### src/rtl/aes_pkg.sv
// Shared constants, FSM state type and GF(2^8) helper for the AES-128 key schedule.
package aes_pkg;

  localparam int          NR_DEFAULT = 10;
  localparam logic [7:0]  RCON_INIT  = 8'h01;
  localparam logic [7:0]  XTIME_POLY = 8'h1B;

  typedef enum logic {
    IDLE   = 1'b0,
    ACTIVE = 1'b1
  } ks_state_t;

  // Multiply by x in GF(2^8), reducing modulo x^8 + x^4 + x^3 + x + 1.
  function automatic logic [7:0] xtime(input logic [7:0] b);
    return {b[6:0], 1'b0} ^ (b[7] ? XTIME_POLY : 8'h00);
  endfunction

endpackage

### src/rtl/key_schedule_sbox.sv
// AES forward S-box, purely combinational table lookup.
module sbox (
  input  logic [7:0] in_byte,
  output logic [7:0] out_byte
);

  localparam logic [7:0] SBOX [256] = '{
    8'h63, 8'h7c, 8'h77, 8'h7b, 8'hf2, 8'h6b, 8'h6f, 8'hc5, 8'h30, 8'h01, 8'h67, 8'h2b, 8'hfe, 8'hd7, 8'hab, 8'h76,
    8'hca, 8'h82, 8'hc9, 8'h7d, 8'hfa, 8'h59, 8'h47, 8'hf0, 8'had, 8'hd4, 8'ha2, 8'haf, 8'h9c, 8'ha4, 8'h72, 8'hc0,
    8'hb7, 8'hfd, 8'h93, 8'h26, 8'h36, 8'h3f, 8'hf7, 8'hcc, 8'h34, 8'ha5, 8'he5, 8'hf1, 8'h71, 8'hd8, 8'h31, 8'h15,
    8'h04, 8'hc7, 8'h23, 8'hc3, 8'h18, 8'h96, 8'h05, 8'h9a, 8'h07, 8'h12, 8'h80, 8'he2, 8'heb, 8'h27, 8'hb2, 8'h75,
    8'h09, 8'h83, 8'h2c, 8'h1a, 8'h1b, 8'h6e, 8'h5a, 8'ha0, 8'h52, 8'h3b, 8'hd6, 8'hb3, 8'h29, 8'he3, 8'h2f, 8'h84,
    8'h53, 8'hd1, 8'h00, 8'hed, 8'h20, 8'hfc, 8'hb1, 8'h5b, 8'h6a, 8'hcb, 8'hbe, 8'h39, 8'h4a, 8'h4c, 8'h58, 8'hcf,
    8'hd0, 8'hef, 8'haa, 8'hfb, 8'h43, 8'h4d, 8'h33, 8'h85, 8'h45, 8'hf9, 8'h02, 8'h7f, 8'h50, 8'h3c, 8'h9f, 8'ha8,
    8'h51, 8'ha3, 8'h40, 8'h8f, 8'h92, 8'h9d, 8'h38, 8'hf5, 8'hbc, 8'hb6, 8'hda, 8'h21, 8'h10, 8'hff, 8'hf3, 8'hd2,
    8'hcd, 8'h0c, 8'h13, 8'hec, 8'h5f, 8'h97, 8'h44, 8'h17, 8'hc4, 8'ha7, 8'h7e, 8'h3d, 8'h64, 8'h5d, 8'h19, 8'h73,
    8'h60, 8'h81, 8'h4f, 8'hdc, 8'h22, 8'h2a, 8'h90, 8'h88, 8'h46, 8'hee, 8'hb8, 8'h14, 8'hde, 8'h5e, 8'h0b, 8'hdb,
    8'he0, 8'h32, 8'h3a, 8'h0a, 8'h49, 8'h06, 8'h24, 8'h5c, 8'hc2, 8'hd3, 8'hac, 8'h62, 8'h91, 8'h95, 8'he4, 8'h79,
    8'he7, 8'hc8, 8'h37, 8'h6d, 8'h8d, 8'hd5, 8'h4e, 8'ha9, 8'h6c, 8'h56, 8'hf4, 8'hea, 8'h65, 8'h7a, 8'hae, 8'h08,
    8'hba, 8'h78, 8'h25, 8'h2e, 8'h1c, 8'ha6, 8'hb4, 8'hc6, 8'he8, 8'hdd, 8'h74, 8'h1f, 8'h4b, 8'hbd, 8'h8b, 8'h8a,
    8'h70, 8'h3e, 8'hb5, 8'h66, 8'h48, 8'h03, 8'hf6, 8'h0e, 8'h61, 8'h35, 8'h57, 8'hb9, 8'h86, 8'hc1, 8'h1d, 8'h9e,
    8'he1, 8'hf8, 8'h98, 8'h11, 8'h69, 8'hd9, 8'h8e, 8'h94, 8'h9b, 8'h1e, 8'h87, 8'he9, 8'hce, 8'h55, 8'h28, 8'hdf,
    8'h8c, 8'ha1, 8'h89, 8'h0d, 8'hbf, 8'he6, 8'h42, 8'h68, 8'h41, 8'h99, 8'h2d, 8'h0f, 8'hb0, 8'h54, 8'hbb, 8'h16
  };

  // Table lookup indexed by the input byte.
  always_comb begin
    out_byte = SBOX[in_byte];
  end

endmodule

### src/rtl/key_schedule.sv
// AES-128 key schedule: presents round keys 0..NR one at a time, stepping on next.
//
// state  | meaning
// IDLE   | no schedule running; valid/done low, round_key holds last value
// ACTIVE | round_key/round_num presented; next advances, start reloads
module key_schedule
  import aes_pkg::*;
#(
  parameter int NR = NR_DEFAULT
) (
  input  logic         clk,
  input  logic         reset_n,
  input  logic         start,
  input  logic [127:0] key_in,
  input  logic         next,
  output logic [127:0] round_key,
  output logic [3:0]   round_num,
  output logic         valid,
  output logic         done
);

  localparam logic [3:0] LAST_ROUND = 4'(NR);

  ks_state_t      state_q, state_d;
  logic [127:0]   round_key_q, round_key_d;
  logic [3:0]     round_num_q, round_num_d;
  logic [7:0]     rcon_q, rcon_d;

  logic [31:0]    w0, w1, w2, w3;
  logic [31:0]    rot_w3, sub_w3, t_word;
  logic [31:0]    w0_n, w1_n, w2_n, w3_n;
  logic [127:0]   expanded;

  assign {w0, w1, w2, w3} = round_key_q;
  assign rot_w3 = {w3[23:0], w3[31:24]};

  sbox u_sbox0 (.in_byte(rot_w3[31:24]), .out_byte(sub_w3[31:24]));
  sbox u_sbox1 (.in_byte(rot_w3[23:16]), .out_byte(sub_w3[23:16]));
  sbox u_sbox2 (.in_byte(rot_w3[15:8]),  .out_byte(sub_w3[15:8]));
  sbox u_sbox3 (.in_byte(rot_w3[7:0]),   .out_byte(sub_w3[7:0]));

  // Chained word expansion producing the next round key in one cycle.
  always_comb begin
    t_word   = sub_w3 ^ {rcon_q, 24'h0};
    w0_n     = w0 ^ t_word;
    w1_n     = w1 ^ w0_n;
    w2_n     = w2 ^ w1_n;
    w3_n     = w3 ^ w2_n;
    expanded = {w0_n, w1_n, w2_n, w3_n};
  end

  // Next-state logic: start reloads from either state and beats next.
  always_comb begin
    state_d     = state_q;
    round_key_d = round_key_q;
    round_num_d = round_num_q;
    rcon_d      = rcon_q;
    if (start) begin
      state_d     = ACTIVE;
      round_key_d = key_in;
      round_num_d = 4'd0;
      rcon_d      = RCON_INIT;
    end else if (state_q == ACTIVE && next) begin
      if (round_num_q == LAST_ROUND) begin
        state_d = IDLE;
      end else begin
        round_key_d = expanded;
        round_num_d = round_num_q + 4'd1;
        rcon_d      = xtime(rcon_q);
      end
    end
  end

  // Register update with synchronous active-low reset.
  always_ff @(posedge clk) begin
    if (!reset_n) begin
      state_q     <= IDLE;
      round_key_q <= 128'h0;
      round_num_q <= 4'd0;
      rcon_q      <= RCON_INIT;
    end else begin
      state_q     <= state_d;
      round_key_q <= round_key_d;
      round_num_q <= round_num_d;
      rcon_q      <= rcon_d;
    end
  end

  assign round_key = round_key_q;
  assign round_num = round_num_q;
  assign valid     = (state_q == ACTIVE);
  assign done      = valid & (round_num_q == LAST_ROUND);

endmodule

### config.mk
export PLATFORM = asap7
export DESIGN_NAME = key_schedule
export DESIGN_NICKNAME = d
export VERILOG_FILES = /design/src/rtl/aes_pkg.sv /design/src/rtl/key_schedule_sbox.sv /design/src/rtl/key_schedule.sv
export SDC_FILE = /design/constraint.sdc
export NUM_CORES = 1
export LEC_CHECK = 0
export ABC_AREA = 1
export BUFFER_PORTS_ARGS = -buffer_cell BUFx2_ASAP7_75t_R
export CAP_MARGIN = 20
export CORE_ASPECT_RATIO = 0.6
export CORE_MARGIN = 2
export CORE_UTILIZATION = 64
export CORNER = WC
export CTS_CLUSTER_DIAMETER = 5
export DETAILED_ROUTE_END_ITERATION = 16
export PLACE_DENSITY_LB_ADDON = 0.15
export SYNTH_ARGS = -nofsm -noshare
export SYNTH_HDL_FRONTEND = slang
export SYNTH_SLANG_ARGS = --single-unit
### constraint.sdc
# times in ps, capacitances in fF
create_clock -name clk -period 990 [get_ports clk]
set_clock_uncertainty 20 [all_clocks]
set_input_delay 49.5 -clock clk [delete_from_list [all_inputs] [get_ports clk]]
set_output_delay 49.5 -clock clk [all_outputs]
set_load 2 [all_outputs]
### asap7_excerpts/config.mk
# Some lines of asap7/config.mk
# The design's config.mk overrides what is set with ?=.
export DONT_USE_CELLS          = *x1p*_ASAP7* *xp*_ASAP7*
export DONT_USE_CELLS          += SDF* ICG*
export IO_PLACER_H             ?= M4
export IO_PLACER_V             ?= M5
export PLACE_DENSITY ?= 0.60
export MIN_ROUTING_LAYER       ?= M2
export MIN_CLK_ROUTING_LAYER   ?= M4
export MAX_ROUTING_LAYER       ?= M7
### asap7_excerpts/tech.lef
# Some lines of asap7/lef/asap7_tech_1x_201209.lef
LAYER M1
  TYPE ROUTING ;
  DIRECTION VERTICAL ;
  PITCH 0.036 ;
  WIDTH 0.018 ;
END M1
LAYER M2
  TYPE ROUTING ;
  DIRECTION HORIZONTAL ;
  WIDTH 0.018 ;
  PITCH 0.045 0.036 ;
END M2
LAYER M3
  TYPE ROUTING ;
  DIRECTION VERTICAL ;
  PITCH 0.036 ;
  WIDTH 0.018 ;
END M3
LAYER M4
  TYPE ROUTING ;
  DIRECTION HORIZONTAL ;
  PITCH 0.048 ;
  WIDTH 0.024 ;
END M4
LAYER M5
  TYPE ROUTING ;
  DIRECTION VERTICAL ;
  PITCH 0.048 ;
  WIDTH 0.024 ;
END M5
LAYER M6
  TYPE ROUTING ;
  DIRECTION HORIZONTAL ;
  PITCH 0.064 ;
  WIDTH 0.032 ;
END M6
LAYER M7
  TYPE ROUTING ;
  DIRECTION VERTICAL ;
  PITCH 0.064 ;
  WIDTH 0.032 ;
  TYPE ROUTING ;
  DIRECTION VERTICAL ;
END M7
# Some lines of asap7/lef/asap7sc7p5t_28_R_1x_220121a.lef
SITE asap7sc7p5t
  CLASS CORE ;
  SIZE 0.054 BY 0.270 ;
END asap7sc7p5t
### asap7_excerpts/setRC.tcl
# Some lines of asap7/setRC.tcl
# Resistance in kohm and capacitance in fF, per um of wire. Final timing uses extracted values instead.
set_layer_rc -layer M2 -resistance 4.62311E-02 -capacitance 1.84542E-01
set_layer_rc -layer M3 -resistance 3.63251E-02 -capacitance 1.53955E-01
set_layer_rc -layer M4 -resistance 2.03083E-02 -capacitance 1.89434E-01
set_layer_rc -layer M5 -resistance 1.93005E-02 -capacitance 1.71593E-01
set_layer_rc -layer M6 -resistance 1.18619E-02 -capacitance 1.76146E-01
set_layer_rc -layer M7 -resistance 1.25311E-02 -capacitance 1.47030E-01
set_wire_rc -signal -resistance 3.23151E-02 -capacitance 1.73323E-01
set_wire_rc -clock -resistance 5.13971E-02 -capacitance 1.44549E-01
### asap7_excerpts/cells.lib
/* Excerpt of the cell library that the flow read, with its values unchanged. Cells: for some kinds
   of gate, the type with the most total area after synthesis (run 1). Some cells of the worst setup
   path after synthesis (run 1) are included. Some of that path's arcs have their delay table, in
   full. Further tables are examples, with their first few index points only. All files have the
   units and conditions of the first. Other cells, attributes and tables are omitted. */
/* asap7/lib/NLDM/asap7sc7p5t_AO_RVT_SS_nldm_211120.lib.gz */
library (asap7sc7p5t_AO_RVT_SS_nldm_211120) {
  delay_model : table_lookup;
  capacitive_load_unit (1,ff);
  leakage_power_unit : "1pW";
  time_unit : "1ps";
  voltage_unit : "1V";
  nom_temperature : 100;
  nom_voltage : 0.63;
  operating_conditions (PVT_0P63V_100C) {
    process : 1;
    temperature : 100;
    voltage : 0.63;
  }
  power_lut_template (power_template_7x7_x1) {
    variable_1 : input_transition_time;
    variable_2 : total_output_net_capacitance;
  }
  cell (AOI21x1_ASAP7_75t_R) {
    area : 0.11664;
    leakage_power () {
      value : 1808.77;
    }
    pin (Y) {
      direction : output;
      function : "(!A1 * !B) + (!A2 * !B)";
      max_capacitance : 23.04;
      internal_power () {
        related_pin : "B";
        when : "(!A1 * !A2)";
        rise_power (power_template_7x7_x1) {
          index_1 ("5, 10");
          index_2 ("0.36, 0.72, 1.44");
          values ( \
            "0.200652, 0.203109, 0.205499", \
            "0.197194, 0.198497, 0.201879" \
          );
        }
      }
    }
    pin (A1) {
      direction : input;
      capacitance : 1.02945;
    }
    pin (A2) {
      direction : input;
      capacitance : 0.885352;
    }
    pin (B) {
      direction : input;
      capacitance : 1.06635;
    }
  }
}
/* asap7/lib/NLDM/asap7sc7p5t_INVBUF_RVT_SS_nldm_220122.lib.gz */
library (asap7sc7p5t_INVBUF_RVT_SS_nldm_211120) {
  lu_table_template (delay_template_7x7_x1) {
    variable_1 : input_net_transition;
    variable_2 : total_output_net_capacitance;
  }
  cell (BUFx3_ASAP7_75t_R) {
    area : 0.08748;
    pin (Y) {
      direction : output;
      function : "A";
      max_capacitance : 92.16;
      timing () {
        related_pin : "A";
        timing_sense : positive_unate;
        timing_type : combinational;
        cell_rise (delay_template_7x7_x1) {
          index_1 ("5, 10, 20, 40, 80, 160, 320");
          index_2 ("1.44, 2.88, 5.76, 11.52, 23.04, 46.08, 92.16");
          values ( \
            "21.6123, 25.3873, 32.0785, 44.7256, 69.5331, 118.873, 217.384", \
            "23.3848, 27.1437, 33.8478, 46.5008, 71.3093, 120.657, 219.173", \
            "27.1431, 30.8771, 37.5719, 50.2205, 75.0318, 124.384, 222.905", \
            "33.8486, 37.6256, 44.2903, 56.9299, 81.7746, 131.14, 229.669", \
            "43.5504, 47.4832, 54.324, 67.0602, 91.8163, 141.166, 239.709", \
            "57.0291, 61.3566, 68.4197, 81.1013, 105.991, 155.123, 253.688", \
            "75.1665, 80.082, 87.7301, 100.672, 125.284, 174.562, 273.628" \
          );
        }
      }
    }
    pin (A) {
      direction : input;
      capacitance : 0.587707;
    }
  }
}
/* asap7/lib/NLDM/asap7sc7p5t_OA_RVT_SS_nldm_211120.lib.gz */
library (asap7sc7p5t_OA_RVT_SS_nldm_211120) {
  cell (OAI21x1_ASAP7_75t_R) {
    area : 0.11664;
    leakage_power () {
      value : 1909.21;
    }
    pin (Y) {
      direction : output;
      function : "(!A1 * !A2) + (!B)";
      max_capacitance : 46.08;
    }
    pin (A1) {
      direction : input;
      capacitance : 1.02824;
    }
    pin (A2) {
      direction : input;
      capacitance : 0.874367;
    }
    pin (B) {
      direction : input;
      capacitance : 1.16756;
    }
  }
}
/* asap7/lib/NLDM/asap7sc7p5t_SEQ_RVT_SS_nldm_220123.lib */
library (asap7sc7p5t_SEQ_RVT_SS_nldm_220123) {
  cell (DFFHQNx1_ASAP7_75t_R) {
    area : 0.2916;
    leakage_power () {
      value : 3148.24;
    }
    pin (QN) {
      direction : output;
      function : "IQN";
      max_capacitance : 46.08;
    }
    pin (CLK) {
      direction : input;
      capacitance : 0.446638;
    }
    pin (D) {
      direction : input;
      capacitance : 0.524726;
    }
    ff (IQN,IQNN) {
      clocked_on : "CLK";
      next_state : "!D";
    }
  }
}
/* asap7/lib/NLDM/asap7sc7p5t_SIMPLE_RVT_SS_nldm_211120.lib.gz */
library (asap7sc7p5t_SIMPLE_RVT_SS_nldm_211120) {
  lu_table_template (delay_template_7x7_x1) {
    variable_1 : input_net_transition;
    variable_2 : total_output_net_capacitance;
  }
  cell (NAND2x1_ASAP7_75t_R) {
    area : 0.08748;
    leakage_power () {
      value : 1019.9;
    }
    pin (Y) {
      direction : output;
      function : "(!A) + (!B)";
      max_capacitance : 46.08;
      timing () {
        related_pin : "A";
        timing_sense : negative_unate;
        timing_type : combinational;
        cell_fall (delay_template_7x7_x1) {
          index_1 ("5, 10, 20, 40, 80, 160, 320");
          index_2 ("0.72, 1.44, 2.88, 5.76, 11.52, 23.04, 46.08");
          values ( \
            "10.402, 13.6025, 19.934, 32.554, 57.7606, 108.158, 208.919", \
            "12.0322, 15.2586, 21.6163, 34.2424, 59.4611, 109.865, 210.637", \
            "14.6827, 18.1063, 24.5065, 37.1576, 62.3612, 112.783, 213.525", \
            "18.3263, 22.4295, 29.7093, 42.6, 67.7948, 118.3, 218.948", \
            "23.3257, 28.7459, 37.6811, 52.6073, 78.271, 128.941, 229.611", \
            "28.8695, 36.6375, 48.7152, 67.6634, 98.083, 150.588, 250.867", \
            "33.6787, 45.0014, 62.3365, 88.6727, 127.749, 188.975, 294.827" \
          );
        }
      }
    }
    pin (A) {
      direction : input;
      capacitance : 0.924899;
    }
    pin (B) {
      direction : input;
      capacitance : 0.924444;
    }
  }
  cell (NOR2x1_ASAP7_75t_R) {
    area : 0.08748;
    leakage_power () {
      value : 1352.53;
    }
    pin (Y) {
      direction : output;
      function : "(!A * !B)";
      max_capacitance : 46.08;
    }
    pin (A) {
      direction : input;
      capacitance : 0.940205;
    }
    pin (B) {
      direction : input;
      capacitance : 0.955654;
    }
  }
}
======== Cells and area after synthesis (run 1), for the excerpt's cell types ========
cells by type
  cell type         number  area (µm²)
  AOI21x1           716     83.514
  OAI21x1           658     76.749
  NAND2x1           544     47.589
  DFFHQNx1          141     41.116
  NOR2x1            402     35.167
  BUFx3             62      5.424
  other types (32)  1499    138.364
  total             4022    427.923

======== Cell delays on the worst setup path before layout (run 1) ========
No wires, ideal clock.
start of the path
  path type ............................... register to register
  launch clock arrival .................... 0.0 ps
arc by arc
  cell type  timing arc  transitions  input transition (ps)  load (fF)  cell delay (ps)  arrival at the output (ps)
  DFFHQNx1   CLK->QN     rise->fall   0.0                    3.62       93.4             93.4
  INVx1      A->Y        fall->rise   61.8                   1.51       32.4             125.8
  BUFx3      A->Y        rise->rise   38.7                   9.54       52.2             178.0
  OAI21x1    B->Y        rise->fall   51.2                   7.59       57.5             235.5
  AOI21x1    A2->Y       fall->rise   81.1                   3.07       47.9             283.4
  NOR2x1     B->Y        rise->fall   64.3                   1.46       31.7             315.1
  AOI21x1    A2->Y       fall->rise   37.8                   2.10       32.0             347.1
  NAND2x1    A->Y        rise->fall   45.4                   0.87       19.9             367.0
  OAI21x1    A2->Y       fall->rise   20.2                   0.96       20.5             387.5
  NOR2x1     B->Y        rise->fall   27.4                   2.04       24.8             412.3
  OAI21x1    A1->Y       fall->rise   29.0                   2.55       34.2             446.4
  AOI21x1    A1->Y       rise->fall   49.8                   2.55       33.5             479.9
  OAI21x1    A1->Y       fall->rise   39.1                   1.40       29.8             509.7
  AND3x1     B->Y        rise->rise   37.3                   0.51       39.7             549.5
  OA21x2     A1->Y       rise->rise   17.8                   0.52       30.7             580.2
at the end point
  arrival ................................. 580.2 ps
  required time ........................... 941.7 ps
  slack ................................... 361.5 ps

==> metrics, run 1 <==
vias=approximately 41000; first-pass GRT wire length=21600 µm; Final setup viols=0; Area Growth Syn to Fin=7.02%; drt total wl=15100 µm; core area=657 µm²; # resized after CTS=0; Detailed Route Iter0 Violations=~800; Detailed Place HPWL=approximately 12000 µm; hold crit path type=primary input to flip-flop; commonest register cell after synthesis=DFFHQNx1; cell area after placement=435 µm²; Root Buffer=BUFx8; TNS Setup=0 ps; Die Area=~900 µm²; die width=37.4 µm; RSZ-0062 raised after global routing=no; Async SR Flop Fraction=0%; ANT nets after route=0; Synth Instances=a little over 4000; Inserted Clock Buffers=17; vias in the first global route=about 35000; GPL Wtd Cong=0.729; Clk pin slew, worst setup/hold paths=21 ps; Initial Utilization=between 60% and 70%; setup slack at placement=between 150 and 200 ps; I/O Pins=around 270; CTS sink count=~140; gr usage total=19.3%; status=finished, final reports clean; global route hottest layer=M2; M3 usage=31.6%; Worst EP required=around 1100 ps; Tmin final=around 890 ps; flops & latches, synth=141; DRT Pass-1 Iters=5; final period utilization=89.9%; n_diodes=0; Rows=73; peak supply drop=roughly 0.0015 V; M2 usage=44.8%; GRT M4 Usage=15.8%; Worst-Margin Slew=283 ps; I/O Buffers=265; CP startpoint kind=flip-flop; Final Max Tran Viols=0; number of max-cap violations=0; placed cells=4285; Critical Setup Path Class=flip-flop to flip-flop; Power, Total=925 µW; H-tree lvl count=4; CTS tree=built; Worst slew margin=11.7%; FMAX=between 1 and 1.5 GHz; CP cell instances=BUFx3, NOR2x1, INVx1, NAND2x1, NOR2x1, OAI21x1, OAI21x1, NOR2x1, OAI21x1, INVx1, OAI21x1, AOI21x1, OAI21x1, AND3x1, OA21x2; LEAKAGE=5.15 µW; Worst path most repeated cell=OAI21x1; CP max-delay cell=NOR2x1; Clk Latency, worst-skew pair=122 ps; fraction of final layout cells sized beyond drive strength 1=roughly a quarter; setup ws final=around 100 ps; Vert. Die Dim=24.0 µm; DR WL/cell=3.34 µm; clock buffer depth=2; Synthesized Nets=slightly above 4000; Via density=9.16; Nets=~4500; CP Capture Type=flip-flop; final cell count without fillers=4519; synthesized area=428 µm²; Netlist cell types=38; endpoints failing hold=0; register area share after synthesis=approximately a tenth; Crit path largest cell delay=113 ps; CP max FO=35; Final Instance Area=458 µm²; Yosys warnings=1; power per cell area=2020 nW/µm²; largest net degree at the start of global routing=67; critical path arrival=around 970 ps; Synth Area per Inst=0.106 µm²; grt ovf=0; Post-route DRC=0
stage by stage:
stage	util [%]	hold WS, ps
6_report	69.7	2.37
3_5_place_dp	66.3	67.9
2_1_floorplan	-	39.8
4_1_cts	69.7	0.329
3_3_place_gp	66.3	66.8
5_1_grt	69.7	0.228
logic make-up after synthesis:
logic type / count (synthesis) / share of synthesized area (%)
compound gates: 1871 / 50.1
buf+inv: 697 / 10.6
xor+xnor: 19 / 0.712
simple gates: 1294 / 29.0
flops: 141 / 9.61
cell usage in the layout (no fill, tap or decap), drive strengths merged:
cell     netlist  routed
AOI21        716     716
AO31           1       1
AO21         159     159
BUF          269     572
CKINVDC        0       2
OA21         188     188
OAI21        658     658
NAND3         99      99
NOR3          16      16
NOR2         416     416
AO22          85      85
AND4           1       1
DFFHQN       141     141
INV          428     437
AND3          82      82
OAI22          9       9
OA211          3       3
NAND2        570     570
AOI221         1       1
OR2            1       1
AO32           1       1
XNOR2          9       9
AND2         102     102
AOI211        14      14
XOR2          10      10
OR3            7       7
AOI22         36      36
flip-flops by register name (all words and copies together), names as in the netlist:
| register | cells |
|---|---|
| round_key | 128 |
| round_num | 4 |
| valid | 1 |
| rcon_q | 8 |
power by group:
group | internal, µW | switching [µW]
Clock | 119 | 76.0
Combinational | 193 | 370
Sequential | 145 | 17.3
Total | 457 | 463
worst max-delay path, delay by kind of cell, from the launching register on:
kind / cells / cell delay, ps
AO/OA/AOI/OAI: 7 / 230
buffers and inverters: 3 / 221
AND/OR/NAND/NOR: 5 / 265
flip-flops: 1 / 89
routing by layer:
metal	wire (µm)	share of wire, %
M3	5940	39
M6	142	0.94
M7	7	0.046
M5	442	2.9
M2	4750	31
M4	3820	25
repair_timing:
action	4_1_cts	5_1_grt
setup buffers	0	0
hold endpoints to repair	129	0
endpoints found under the setup margin	0	0
hold buffers	202	0
path summary, 6_finish.rpt:
check | start | to | slack [ps] | depth (start not counted)
min reg2reg | rcon_q[6] | rcon_q[6] | 68 | 1
max reg2reg | round_key[10] | round_key[48] | 100 | 15
max | round_key[10] | round_key[48] | 100 | 15
min | key_in[25] | round_key[25] | 2 | 5
area by class of cell:
type	count	area, µm²
inverters	428	19.9
multi-input cells	3184	341
repair buffers	551	41.6
clock inverters	11	1.53
clock buffers	21	6.59
flip-flops and latches	141	41.7
well taps	183	5.34
fillers	3677	199
synthesized netlist by cell type (6+ instances only):
library cell | count | share of area [%]
AND2x2 | 102 | 2.1
INVx2 | 24 | 0.33
BUFx12f | 12 | 0.74
INVx3 | 6 | 0.10
NOR2x1 | 402 | 8.2
AO22x1 | 85 | 2.6
DFFHQNx1 | 141 | 9.6
XOR2x2 | 10 | 0.37
OAI21x1 | 658 | 18
NAND3x1 | 99 | 3.7
XNOR2x2 | 9 | 0.34
OR3x1 | 7 | 0.14
INVx1 | 394 | 4.0
NOR3x1 | 16 | 0.60
OA21x2 | 188 | 4.5
BUFx6f | 27 | 0.92
BUFx4 | 10 | 0.24
BUFx5 | 10 | 0.27
BUFx2 | 137 | 2.3
NAND2x2 | 26 | 0.89
AOI21x1 | 716 | 20
AND3x1 | 82 | 1.7
AOI22x1 | 36 | 1.2
AOI211x1 | 14 | 0.57
NOR2x2 | 14 | 0.48
AO21x1 | 159 | 3.3
OAI22x1 | 9 | 0.31
NAND2x1 | 544 | 11
BUFx4f | 11 | 0.30
BUFx3 | 62 | 1.3
Note: power is estimated with default switching activity, not from simulation.
==> run 2: changes to the inputs <==
--- a/config.mk
+++ b/config.mk
@@ -15,6 +15,8 @@
 export CTS_CLUSTER_DIAMETER = 5
 export DETAILED_ROUTE_END_ITERATION = 16
 export PLACE_DENSITY_LB_ADDON = 0.15
+export REMOVE_ABC_BUFFERS = 1
+export SETUP_SLACK_MARGIN = 40.0
 export SYNTH_ARGS = -nofsm -noshare
 export SYNTH_HDL_FRONTEND = slang
 export SYNTH_SLANG_ARGS = --single-unit
==> run 2 against run 1 <==
Effect of this change: final cell count increased by 2.0%; via count about the same; setup slack improved by 14 ps; largest cell class unchanged; flip-flop and latch count unchanged; critical path type unchanged; critical endpoint is now round_key[58]; final area increased by 1.7%; combinational power about the same; total power decreased by 1.3%; largest power group unchanged; sequential power about the same.
==> metrics, run 2 (same netlist as run 1, synthesis figures left out) <==
Final setup viols=0 (unchanged); Rows=73 (unchanged); H-tree lvl count=4 (unchanged); GRT M4 Usage=15.6% (was 15.8%); routed length on M4=3740 µm (was 3820 µm); Worst path most repeated cell=OAI21x1 (unchanged); Clk Latency, worst-skew pair=127 ps (was 122 ps); M2 usage=43.8% (was 44.8%); number of max-cap violations=0 (unchanged); reg2reg setup slack=114 ps (was 100 ps); core area=657 µm² (unchanged); n_diodes=0 (unchanged); LEAKAGE=5.24 µW (was 5.15 µW); Initial Utilization=65.2% (unchanged); worst r2r src=round_key[17] (was round_key[10]); die width=37.4 µm (unchanged); clock buffer depth=2 (unchanged); Post-CTS Setup Bufs=0 (unchanged); final cell count without fillers=4611 (was 4519); vias=41374 (was 41380); M3 usage=31.4% (was 31.6%); RSZ-0062 raised after global routing=no (unchanged); Detailed Route Iter0 Violations=887 (was 796); power per cell area=1960 nW/µm² (was 2020 nW/µm²); Tmin final=876 ps (was 890 ps); most frequent cells in the layout=AOI21x1 (716), OAI21x1 (658), BUFx2 (603) (was AOI21x1 (716), OAI21x1 (658), NAND2x1 (544)); Via density=8.97 (was 9.16); Final Max Tran Viols=0 (unchanged); CP startpoint kind=flip-flop (unchanged); WL M2=4670 µm (was 4750 µm); Worst EP required=1072 ps (was 1067 ps); worst min-delay path startpoint=key_in[11] (was key_in[25]); cell area after placement=436 µm² (was 435 µm²); setup ws final=114 ps (was 100 ps); # resized after CTS=0 (unchanged); Area Growth Syn to Fin=8.79% (was 7.02%); critical path arrival=958 ps (was 967 ps); Crit path largest cell delay=144 ps (was 113 ps); GPL Wtd Cong=0.714 (was 0.729); FMAX=1.14 GHz (was 1.12 GHz); Min-Delay Path Depth=5 (unchanged); R2R depth=14 (was 15); CP cell instances=BUFx2, XOR2x2, NAND2x1, AND2x2, OAI21x1, AOI21x1, OAI21x1, INVx1, OAI21x1, AOI21x1, OAI21x1, AND3x1, OA21x2, BUFx2 (was BUFx3, NOR2x1, INVx1, NAND2x1, NOR2x1, OAI21x1, OAI21x1, NOR2x1, OAI21x1, INVx1, OAI21x1, AOI21x1, OAI21x1, AND3x1, OA21x2); ANT nets after route=0 (unchanged); CP Capture Type=flip-flop (unchanged); global route hottest layer=M2 (unchanged); vias in the first global route=34710 (was 34601); Worst-Margin Slew=318 ps (was 283 ps); DRT Pass-1 Iters=4 (was 5); Nets=4547 (was 4455); CTS tree=built (unchanged); Post-route DRC=0 (unchanged); Hold Path End=round_key[11] (was round_key[25]); largest net degree at the start of global routing=62 (was 67); drt total wl=14800 µm (was 15100 µm); Worst slew margin=0.705% (was 11.7%); placed cells=4291 (was 4285); R2R Path End=round_key[58] (was round_key[48]); CP max-delay cell=DFFHQNx2 (was NOR2x1); gr usage total=18.9% (was 19.3%); peak supply drop=0.00124 V (was 0.00150 V); Clk pin slew, worst setup/hold paths=22 ps (was 21 ps); M3 wire length=5920 µm (was 5940 µm); I/O Pins=266 (unchanged); Detailed Place HPWL=11500 µm (was 11900 µm); setup slack at placement=160 ps (was 151 ps); Reg area=41.7 µm² (about the same); Root Buffer=BUFx8 (unchanged); Inserted Clock Buffers=17 (unchanged); fill cell total of the finished layout=3593 (was 3677); first-pass GRT wire length=21200 µm (was 21600 µm); fraction of final layout cells sized beyond drive strength 1=25.1% (was 23.4%); Critical Setup Path Class=flip-flop to flip-flop (unchanged); CTS sink count=141 (unchanged); hold crit path type=primary input to flip-flop (unchanged); Vert. Die Dim=24.0 µm (unchanged); DR WL/cell=3.20 µm (was 3.34 µm); final period utilization=88.5% (was 89.9%); max reg flops=128 (unchanged); Die Area=898 µm² (unchanged); I/O Buffers=265 (unchanged); Power, Total=913 µW (was 925 µW); most common cell after layout, fill and taps aside=AOI21x1 (unchanged); Final Instance Area=466 µm² (was 458 µm²); status=finished, final reports clean (unchanged); endpoints failing hold=0 (unchanged); grt ovf=0 (unchanged); Multi-input gate area=341 µm² (unchanged); TNS Setup=0 ps (unchanged); CP max FO=10 (was 35)
-- run 2: cell types whose count changed in the layout (fill, tap and decap cells not counted), sizes merged --
cell,change
BUF,+88
CKINVDC,+7
INV,-3
-- run 2: worst max-delay path by stage --
stage / from / to / slack [ps] / cells past startpoint
after global placement: round_key[25] / round_key[37] / 166 / 15
after detailed placement: round_key[25] / round_key[37] / 160 / 15
after CTS: round_key[17] / round_key[58] / 149 / 14
after floorplan: round_key[28] / round_key[7] / -605 / 13
after global routing: round_key[17] / round_key[58] / 119 / 14
final: round_key[17] / round_key[58] / 114 / 14
-- run 2: area by class of cell --
cell class / count / share of cell area [%]
clock inverters: 15 / 0.761
multi-input cells: 3184 / 73.3
flip-flops and latches: 141 / 8.95
inverters: 428 / 4.27
repair buffers: 643 / 10.4
clock buffers: 17 / 1.14
well taps: 183 / 1.15
-- run 2: power breakdown --
group	switching, µW	internal (µW)	total, µW
clock	81.2	100	182
sequential	18.8	145	164
combinational	365	197	567
total	465	442	913
-- run 2: critical path, delay by kind of cell, from the launching register on --
kind                      cells  cell delay (ps)
xor gates and xnor gates      1               99
buffers and inverters         3              147
AOI/OAI and AO/OA             7              248
and+or+nand+nor               3              177
DFF                           1              143
-- run 2: through the flow --
stage	hold WS, ps	util (%)
after floorplan	30.0	-
after global placement	68.1	66.3
after detailed placement	68.7	66.3
after CTS	0.389	70.8
after global routing	0.637	70.9
final	4.25	70.9
-- run 2: layer usage --
layer  vias up  part of all wire, %
M3        4883                   40
M6           2                 0.63
M2       21509                   32
M5          62                  2.2
M7           -                0.014
M1       14395                    -
M4         523                   25
-- run 2: what timing repair did --
item,4_1_cts,5_1_grt
endpoints found under the setup margin,0,0
endpoints found under the hold margin,129,4
hold buffers,284,4
